**config.mk**
```make
export PLATFORM = ihp-sg13g2
export DESIGN_NAME = sequenciador_entrada
export DESIGN_NICKNAME = d
export VERILOG_FILES = /design/src/rtl/seq_pkg.sv /design/src/rtl/seq_code_mem.sv /design/src/rtl/sequenciador_entrada.sv
export SDC_FILE = /design/constraint.sdc
export NUM_CORES = 1
export LEC_CHECK = 0
export ABC_AREA = 1
export BUFFER_PORTS_ARGS = -buffer_cell sg13g2_buf_2
export CELL_PAD_IN_SITES_DETAIL_PLACEMENT = 1
export CELL_PAD_IN_SITES_GLOBAL_PLACEMENT = 2
export CORE_ASPECT_RATIO = 1.75
export CORE_MARGIN = 20
export CORE_UTILIZATION = 42
export DETAILED_ROUTE_END_ITERATION = 7
export PLACE_DENSITY_LB_ADDON = 0.1
export SYNTH_ARGS = -nofsm -noshare
export SYNTH_HDL_FRONTEND = slang
export SYNTH_SLANG_ARGS = --single-unit
```
**constraint.sdc**
```tcl
create_clock -name clk -period 3.54 [get_ports clk]
set_input_delay 0.354 -clock clk [delete_from_list [all_inputs] [get_ports clk]]
set_output_delay 0.354 -clock clk [all_outputs]
set_load 0.05 [all_outputs]
```
**src/rtl/seq_pkg.sv**
```systemverilog
// Shared types and constants for the input sequencer that drives the code recognizer.
// Holds the sequencer FSM encoding, the recognizer terminal states and the known recognizer codes.
package seq_pkg;

    typedef enum logic [2:0] {
        ST_IDLE,
        ST_CLEAR,
        ST_PRESENT,
        ST_STROBE,
        ST_RELEASE,
        ST_CHECK,
        ST_DONE
    } seq_state_t;

    // Recognizer state encoding {a,b,c,d}
    localparam logic [3:0] EST_INICIAL = 4'b0000;
    localparam logic [3:0] EST_OK_A    = 4'b1001;
    localparam logic [3:0] EST_OK_B    = 4'b1010;
    localparam logic [3:0] EST_ERRO    = 4'b1000;

    // Codes the recognizer reacts to (b7..b1)
    localparam logic [6:0] COD_PASSO_1 = 7'b1011000;
    localparam logic [6:0] COD_PASSO_2 = 7'b1101011;
    localparam logic [6:0] COD_PASSO_3 = 7'b0110010;
    localparam logic [6:0] COD_ALT_1   = 7'b0101000;
    localparam logic [6:0] COD_ALT_2   = 7'b0100011;

    function automatic logic is_terminal(input logic [3:0] s);
        return (s == EST_OK_A) || (s == EST_OK_B) || (s == EST_ERRO);
    endfunction

endpackage

```
**src/rtl/seq_code_mem.sv**
```systemverilog
// Small code memory for the input sequencer: synchronous write, asynchronous read.
// Contents are cleared synchronously while reset is asserted.
module seq_code_mem #(
    parameter int DEPTH  = 8,
    parameter int WIDTH  = 7,
    parameter int ADDR_W = $clog2(DEPTH)
) (
    input  logic              clk,
    input  logic              reset,
    input  logic              wr_en,
    input  logic [ADDR_W-1:0] wr_addr,
    input  logic [WIDTH-1:0]  wr_data,
    input  logic [ADDR_W-1:0] rd_addr,
    output logic [WIDTH-1:0]  rd_data
);

    logic [WIDTH-1:0] mem [DEPTH];

    always_ff @(posedge clk) begin
        if (reset) begin
            for (int i = 0; i < DEPTH; i++) begin
                mem[i] <= '0;
            end
        end else if (wr_en) begin
            mem[wr_addr] <= wr_data;
        end
    end

    assign rd_data = mem[rd_addr];

endmodule

```
**src/rtl/sequenciador_entrada.sv**
```systemverilog
// Plays a programmed list of codes into the code recognizer, one strobe per code, and reports its final state.
// Optional SEQ_EARLY_STOP_EN: stop the run as soon as the recognizer reaches a terminal state.
module sequenciador_entrada
    import seq_pkg::*;
#(
    parameter int MAX_LEN       = 8,
    parameter int CODE_W        = 7,
    parameter int STATE_W       = 4,
    parameter int SETTLE_CYCLES = 2
) (
    input  logic                       clk,
    input  logic                       reset,
    input  logic                       load_en,
    input  logic [$clog2(MAX_LEN)-1:0] load_addr,
    input  logic [CODE_W-1:0]          load_code,
    input  logic [3:0]                 seq_len,
    input  logic                       start,
    output logic                       busy,
    output logic                       done,
    output logic [STATE_W-1:0]         result,
    output logic [CODE_W-1:0]          out_code,
    output logic                       out_strobe,
    output logic                       out_reset,
    input  logic [STATE_W-1:0]         in_state
);

    localparam int ADDR_W = $clog2(MAX_LEN);
    localparam int LEN_W  = 4;
    localparam int CNT_W  = $clog2(SETTLE_CYCLES + 1);

    seq_state_t          state;
    seq_state_t          next_state;
    logic [ADDR_W-1:0]   index;
    logic [LEN_W-1:0]    len;
    logic [LEN_W-1:0]    len_clamped;
    logic [CNT_W-1:0]    settle_cnt;
    logic [CODE_W-1:0]   mem_code;
    logic                rst_flag;
    logic                last_code;
    logic                stop_now;
    logic                mem_wr_en;

    // Memory is frozen for the whole run so the played list cannot change underneath the FSM
    assign mem_wr_en = load_en && (state == ST_IDLE);

    seq_code_mem #(
        .DEPTH (MAX_LEN),
        .WIDTH (CODE_W),
        .ADDR_W(ADDR_W)
    ) u_mem (
        .clk    (clk),
        .reset  (reset),
        .wr_en  (mem_wr_en),
        .wr_addr(load_addr),
        .wr_data(load_code),
        .rd_addr(index),
        .rd_data(mem_code)
    );

    assign len_clamped = (seq_len > LEN_W'(MAX_LEN)) ? LEN_W'(MAX_LEN) : seq_len;
    assign last_code   = (LEN_W'(index) == (len - LEN_W'(1)));

`ifdef SEQ_EARLY_STOP_EN
    assign stop_now = last_code || is_terminal(in_state[3:0]);
`else
    assign stop_now = last_code;
`endif

    always_ff @(posedge clk) begin
        if (reset) begin
            state <= ST_IDLE;
        end else begin
            state <= next_state;
        end
    end

    always_comb begin
        next_state = state;
        case (state)
            ST_IDLE: begin
                if (start) begin
                    next_state = ST_CLEAR;
                end
            end
            ST_CLEAR: begin
                if (len == '0) begin
                    next_state = ST_DONE;
                end else begin
                    next_state = ST_PRESENT;
                end
            end
            ST_PRESENT: next_state = ST_STROBE;
            ST_STROBE:  next_state = ST_RELEASE;
            ST_RELEASE: begin
                if (settle_cnt == CNT_W'(SETTLE_CYCLES - 1)) begin
                    next_state = ST_CHECK;
                end
            end
            ST_CHECK: begin
                if (stop_now) begin
                    next_state = ST_DONE;
                end else begin
                    next_state = ST_PRESENT;
                end
            end
            ST_DONE: next_state = ST_IDLE;
            default: next_state = ST_IDLE;
        endcase
    end

    // Result is captured on the way into DONE so it is already valid while done is high;
    // an empty run reports the freshly cleared recognizer, i.e. all zeros.
    always_ff @(posedge clk) begin
        if (reset) begin
            index      <= '0;
            len        <= '0;
            settle_cnt <= '0;
            result     <= '0;
            rst_flag   <= 1'b1;
        end else begin
            rst_flag <= 1'b0;
            case (state)
                ST_IDLE: begin
                    if (start) begin
                        len   <= len_clamped;
                        index <= '0;
                    end
                end
                ST_CLEAR: begin
                    if (next_state == ST_DONE) begin
                        result <= '0;
                    end
                end
                ST_STROBE: begin
                    settle_cnt <= '0;
                end
                ST_RELEASE: begin
                    settle_cnt <= settle_cnt + CNT_W'(1);
                end
                ST_CHECK: begin
                    if (next_state == ST_DONE) begin
                        result <= in_state;
                    end else begin
                        index <= index + ADDR_W'(1);
                    end
                end
                default: begin
                end
            endcase
        end
    end

    // Code is shown from PRESENT through CHECK so it brackets the strobe with setup and hold
    always_comb begin
        busy       = (state != ST_IDLE);
        done       = (state == ST_DONE);
        out_strobe = (state == ST_STROBE);
        out_reset  = (state == ST_CLEAR) || rst_flag;
        out_code   = '0;
        if ((state == ST_PRESENT) || (state == ST_STROBE) ||
            (state == ST_RELEASE) || (state == ST_CHECK)) begin
            out_code = mem_code;
        end
    end

endmodule

```
Word-level counts from Yosys, hierarchy flattened. Memories as Yosys holds them, arrays and structs flattened. A register that Yosys moved wholly into a read port is not among the register bits. Index checks and enable logic that the tools add are counted.

Register bits: 17. RAM bits: 56. Input bits: 22. Output and inout port bits: 15. Logic and storage cells: 63. Memories kept: 1.

Memory list: u_mem.mem (words 8, bits a word 7, read ports 1, clocked after memory_dff 1, wr ports 8, RTL line seq_code_mem.sv:17) `logic [WIDTH-1:0] mem [DEPTH];`.

Add/sub/neg operators: 3. Magnitude comparators: 1. Eq/ne operators: 13. Mux-type cells: 24. Reduce and logical (&&, ||, !) cells: 15.

Operator list (number): $mux 3 (9); $pmux 3 s6 (1); $mux 7 (2); $eq 3x3->1 const B (4); $mux 4 (3); $ne 2x2->1 const B (4); $pmux 4 s2 (1); $reduce_or 7->1 (1); $eq 3x2->1 const B (2); $mux 1 (6); $pmux 3 s2 (1); $reduce_and 3->1 (2); $reduce_bool 2->1 (3); $eq 3x4->1 (1); $gt 4x4->1 const B (1); $logic_not 4->1 (1); $logic_or 1x1->1 (4); $pmux 2 s2 (1); $sub 4x1->4 const B (1); $add 3x1->3 const B (1); $eq 3x1->1 const B (1); $logic_not 3->1 (1); $reduce_bool 3->1 (1); $add 2x1->2 const B (1); other kinds (3) (3).

Logic depth before layout (Yosys ltp). Gate-level depths: netlist of the first run.

Depth after elaboration: 9. Mapped depth: 11. Mapped depth without buffers: 11.

Modules after synthesis. Synthesis of the first run repeated with hierarchy kept, for this count alone.

Cells, all modules: 559. Area, all modules: 7437.2 sq um.

By module, submodules not included: seq_code_mem (times used 1, cells an instance 429, area each 5639.2 sq um, seq. area each 2743.4 sq um); sequenciador_entrada (times used 1, cells an instance 130, area each 1798.0 sq um, seq. area each 832.8 sq um).

Worst setup path after synthesis of the first run. No wires, ideal clock.

Path kind: register -> register. From: reg state[2]. To: mem u_mem.mem[0][0]. Data arrival time: 1.482 ns. Required time: 3.415 ns. Slack: 1.933 ns. Stages on the path, launching flop included: 7. Buffers on the path: 0. Cell sequence: dfrbpq_1 -> inv_4 -> nand3_1 -> nor4_2 -> a21oi_2 -> nand2_1 -> o21ai_1.

RTL lines: start: declaration (RTL line sequenciador_entrada.sv:31) `seq_state_t state;`; start signal: assignment (RTL line sequenciador_entrada.sv:73) `state <= next_state;`; end: declaration (RTL line seq_code_mem.sv:17).

==> out/metrics.cfg, run 1 <==
[timing]
max-slew-margin-rel = 0.777
fin_tns_setup_ps = 0
timing.final.ws_setup_ps = 1380
timing.final.crit_period_ps = 2160
hold_violations = 0
finalCritPeriodShare = 0.610
setup_violations = 0
slew_viol_final = 0
worst_slew_pin_slew_ps = 559
finClkSkew_ps = 4.90
rsz0062_at_grt = no
drv_fanout = 1
clock.fmax_mhz = 463

[yosys]
seq_area_frac_synth = 0.550
ys_seq_elements = 76
synthXorXnorAreaFrac = 0.0107
synth_cell_types = 22
synth_top_area_share = 0.550
synth-compound-area-share = 0.189
avgSynthCellArea_um2 = 15.8
synthesis.area_um2 = 6770
synth-simple-area-share = 0.184
yosys_warnings = 1
synthMuxAreaShare = 0.0188
synth_top_cell_by_area = dfrbpq_1
synth_comb_area_leader = compound AO/OA/AOI/OAI gates
synth.area.top_cells = dfrbpq_1 55%, o21ai_1 11%, nand2_1 8.7%
synthesis.instances = 429

[global_route]
antenna_found_initial = 0
grt_first_pass_wirelength_um = 22700
grt.total_usage = 0.0766
grt_pass1_vias = 3303
overflow = 0
grt_max_degree = 17

[pwr]
total_power_mw = 2.36
power_switching_share = 0.179
clkPwrFrac = 0.408
leakagePower_nw = 429
p_switching_mw = 0.422
share_comb_of_total_power = 0.073
intPower_mw = 1.94
irDropWorstVdd_v = 0.00154
seqPwrFrac = 0.519
powerDensity_nw_per_um2 = 279

[critical_path]
cp.arrival_ps = 1800
path_max_fanout = 8
end_kind = output pin
cp.required_ps = 3190
critPathKind = reg -> out
cp-start-kind = flip-flop

[drt]
metal3_length_um = 5110
metal2_length_um = 9170
route.detailed.drc = 0
dr_total_vias = 3139
routedWlPerCell_um = 26.2
drt_iter0_drc = 165
ant_nets = 0
first_pass_iters = 4
via_per_inst = 5.54
metal4_length_um = 549
drt_wl_total_um = 14800

[floorplan]
design.core.area_um2 = 15500
start_util = 0.436
top_level_ports = 37
num_tap_cells = 0
dieArea_um2 = 28300
die-height_um = 208
die_w_um = 136
rows = 43

[cts]
cts-resized-gates = 0
h-tree-depth = 4
cts_sinks = 76
cts_made_buffers = 17
root_buffer = buf_8
ctsHoldBuffers = 0
path_clk_slew_ps = 30
postCtsSetupBuffers = 0
clk_latency_ps = 300
cts_tree = done
cts_buffer_depth = 2

[layout]
design_area_um2 = 8450
final_common_cell = o21ai_1
multi_input_area_um2 = 2720
postLayoutCoreUtil = 0.544
final_layout_size_suffix_gt1_frac = 0.131
area_delta_synth_final_pct = 24.9
final_cell_mix = 85 x o21ai_1, 81 x nand2_1, 76 x dfrbpq_1, 76 x tiehi, 44 x inv_1
fill_cells = 1092
nets = 587
diodes = 0
seq_area_um2 = 3720

[placed_design]
portBuffers = 36
place_hpwl_um = 11600
post-place-ws_ps = 1700
place_area_um2 = 7680
place_congestion = 0.497

[min_path]
worstHoldPathType = in -> reg

[status]
violations = fanout limit
status = complete, but fails checks

[job]
maxCapViolCount = 0

through the flow:
stage               hold WS (ps)  instances
CTS                          196        567
finish                       203        567
global route                 207        567
detailed placement           281        546
floorplan                    266        504
global placement             277        546
sequential cells by signal, summed over array words and instances (netlist names), named ones only:
name        flops
settle_cnt      2
result          4
state           3
u_mem.mem      56
len             4
index           3
rst_flag        1
final cells by class:
class,count,share of cell area
inverters,43,0.0288
multi-input cells,299,0.322
clock inverters,4,0.00258
repair buffers,52,0.0524
tie cells,76,0.0653
clock buffers,17,0.0886
flip-flops and latches,76,0.440
layer usage:
layer,up-vias,part of all wire,GRT usage
Metal1,1690,-,-
Metal2,1392,0.62,0.226
Metal3,57,0.34,0.0900
Metal4,0,0.037,0.00727
Metal5,-,0,0
worst paths after layout:
| path | start | endpoint | slack [ps] | cells after the start |
|---|---|---|---|---|
| setup / recovery | flip-flop | out_code[6] | 1380 | 10 |
| hold / removal | reset | state[2] | 200 | 2 |
| setup reg to reg | state[2] | u_mem.mem[4][2] | 2010 | 5 |
| hold reg to reg | u_mem.mem[5][0] | u_mem.mem[5][0] | 290 | 2 |
cell families (layout without fill, tap and decap cells):
logic type / count (synthesis) / count (layout)
compound gates: 134 / 134
xor+xnor: 5 / 5
buf+inv: 53 / 116
flops: 76 / 76
mux: 7 / 7
other cells: 1 / 76
simple gates: 153 / 153
cells in the mapped netlist:
master     n
nand2_2    8
mux2_1     7
nand2_1   81
nor3_1     7
a21oi_2    8
inv_1     40
nor4_2     2
a22oi_1   10
dfrbpq_1  76
inv_2      2
o21ai_1   85
nand2b_1  11
nand3_1   12
tiehi      1
a21oi_1   31
buf_1     10
nor2b_1   11
xor2_1     2
or2_1      1
inv_4      1
nor2_1    20
xnor2_1    3
worst max-delay path, cell delays in order (launching register included):
cell      delay [ps]
dfrbpq_1         270
inv_1            160
buf_1            180
buf_1            190
buf_1            180
a21oi_1           90
o21ai_1           60
o21ai_1           70
o21ai_1          100
a21oi_1           50
buf_2            150
power by group through the flow:
stage	Sequential (mW)	Combinational, mW	Clock, mW
after floorplan	1.24	0.111	0
after global placement	1.23	0.170	0
after detailed placement	1.23	0.173	0
after CTS	1.22	0.173	0.977
after global routing	1.23	0.193	1.01
final	1.22	0.173	0.962
No activity file was read; power rests on OpenSTA's default activity.
==> inputs of run 2 (changes only) <==
CORE_UTILIZATION = 35   (was 42)
clock period = 1.9 ns   (was 3.54 ns; I/O delays follow)
==> run 2 against run 1 <==
- the run still ends with fanout limit unresolved
- critical path depth fell by 3
- register-to-register slack got worse by 1500 ps
- final cell count increased by 0.35%
- global-route usage down 0.65 points
- clock power grew 87%
- via count rose by 3.9%
- first-iteration DRC count is 1.8% higher
- core utilization down 8.9 points
- non-clock buffer count grew 2
- design area grew 0.19%
- critical endpoint is now out_code[0]
- largest cell class unchanged
- highest routed layer unchanged
==> out/metrics.cfg, run 2 (same netlist as run 1, synthesis figures left out) <==
[status]
status = complete, but fails checks
violations = fanout limit

[floorplan]
dieArea_um2 = 32500
rows = 47
die_w_um = 145
start_util = 0.364
top_level_ports = 37
num_tap_cells = 0
design.core.area_um2 = 18600
die-height_um = 224

[cts]
cts_made_buffers = 17
h-tree-depth = 4
cts_buffer_depth = 2
cts_sinks = 76
cts_tree = done
clk_latency_ps = 300
root_buffer = buf_8
path_clk_slew_ps = 30
ctsHoldBuffers = 0

[global_route]
grt_max_degree = 17
antenna_found_initial = 0
overflow = 0
grt_first_pass_wirelength_um = 24400
grt_pass1_vias = 3414
grt.total_usage = 0.0701

[critical_path]
end_kind = output pin
cp_cell_sequence = buf_1 -> buf_1 -> buf_2 -> mux2_1 -> a22oi_1 -> a21oi_1 -> buf_2
cp.arrival_ps = 1540
cp.required_ps = 1710
cp.depth = 7
cp-start-kind = flip-flop
reg2reg_depth = 9
slowest_stage = buf_1
crit_family = buffers and inverters
path_max_fanout = 8
path_buf_inv = 4
critPathKind = reg -> out
slowest_delay_ps = 200

[pwr]
p_switching_mw = 0.801
leakagePower_nw = 625
irDropWorstVdd_v = 0.00558
power_switching_share = 0.182
share_comb_of_total_power = 0.073
seqPwrFrac = 0.517
clkPwrFrac = 0.409
total_power_mw = 4.41
powerDensity_nw_per_um2 = 521
intPower_mw = 3.61

[drt]
first_pass_iters = 4
via_per_inst = 5.73
drt_iter0_drc = 168
ant_nets = 0
route.detailed.drc = 0
routedWlPerCell_um = 28.1
drt_wl_total_um = 16000
dr_total_vias = 3261

[timing]
rsz0062_at_grt = no
setup_violations = 0
drv_fanout = 1
slew_viol_final = 0
clock.fmax_mhz = 579
finClkSkew_ps = 6.02
worst_slew_pin_slew_ps = 360
max-slew-margin-rel = 0.857
fin_tns_setup_ps = 0
timing.final.crit_period_ps = 1730
finalCritPeriodShare = 0.910
hold_violations = 0
timing.final.ws_setup_ps = 171

[layout]
final_layout_size_suffix_gt1_frac = 0.132
stdcell_count = 569
final_common_cell = o21ai_1
reg.largest.list = u_mem.mem x56, len x4, result x4
regMostFlops = u_mem.mem
final_cell_mix = 85 x o21ai_1, 81 x nand2_1, 76 x dfrbpq_1, 76 x tiehi, 44 x inv_1
area_delta_synth_final_pct = 25.1
largest_reg_flops = 56
nets = 589
fill_cells = 1310
diodes = 0

[placed_design]
place_hpwl_um = 12500
place_congestion = 0.522
portBuffers = 36
dpl.cell_count = 548
post-place-ws_ps = 422

[job]
maxCapViolCount = 0

[min_path]
worstHoldPathType = in -> reg
min_path_cells = 3

## run 2: cell count changes in the layout (fill, tap and decap cells not counted), sizes merged
cell	before	now
buf	69	71
## run 2: layer usage
layer	GRT usage	vias up	wire, µm
Metal3	0.0822	58	5400
Metal2	0.210	1501	9820
Metal4	0.00450	0	761
Metal5	0	-	0
Metal1	-	1702	-
## run 2: final timing paths
path,from,end,slack [ps]
setup reg to reg,state[2],result[3],490
hold / removal,seq_len[0],len[0],90
setup / recovery,flip-flop,out_code[0],170
hold reg to reg,u_mem.mem[1][6],u_mem.mem[1][6],290
## run 2: area by class of cell
type,instances,area (µm²),share of cell area
tie cells,76,552,0.0651
clock inverters,4,21.8,0.00257
repair buffers,54,459,0.0542
flip-flops and latches,76,3720,0.440
multi-input cells,299,2720,0.321
inverters,43,243,0.0287
clock buffers,17,749,0.0885
## run 2: through the flow
stage | hold WS (ps) | instance area, µm² | util
after global routing | 66.6 | 8470 | 0.456
after detailed placement | 280 | 7700 | 0.414
final | 86.8 | 8470 | 0.456
after global placement | 279 | 7700 | 0.414
after floorplan | 222 | 7310 | -
after CTS | 70.2 | 8470 | 0.455
## run 2: worst min-delay path: stages
cell and delay [ps]:
buf_2 60, a22oi_1 60, nor2_1 40
## run 2: power by group through the flow
stage               registers, mW  clock network, mW  logic (mW)
finish                       2.28               1.80       0.323
floorplan                    2.30                  0       0.206
global route                 2.29               1.90       0.365
global placement             2.30                  0       0.319
CTS                          2.28               1.84       0.326
detailed placement           2.30                  0       0.325
## run 2: timing repair
item                       4_1_cts  5_1_grt
resized for setup                0        1
hold endpoints to repair         0        0
setup buffers                    0        0
setup endpoints to repair        0        1
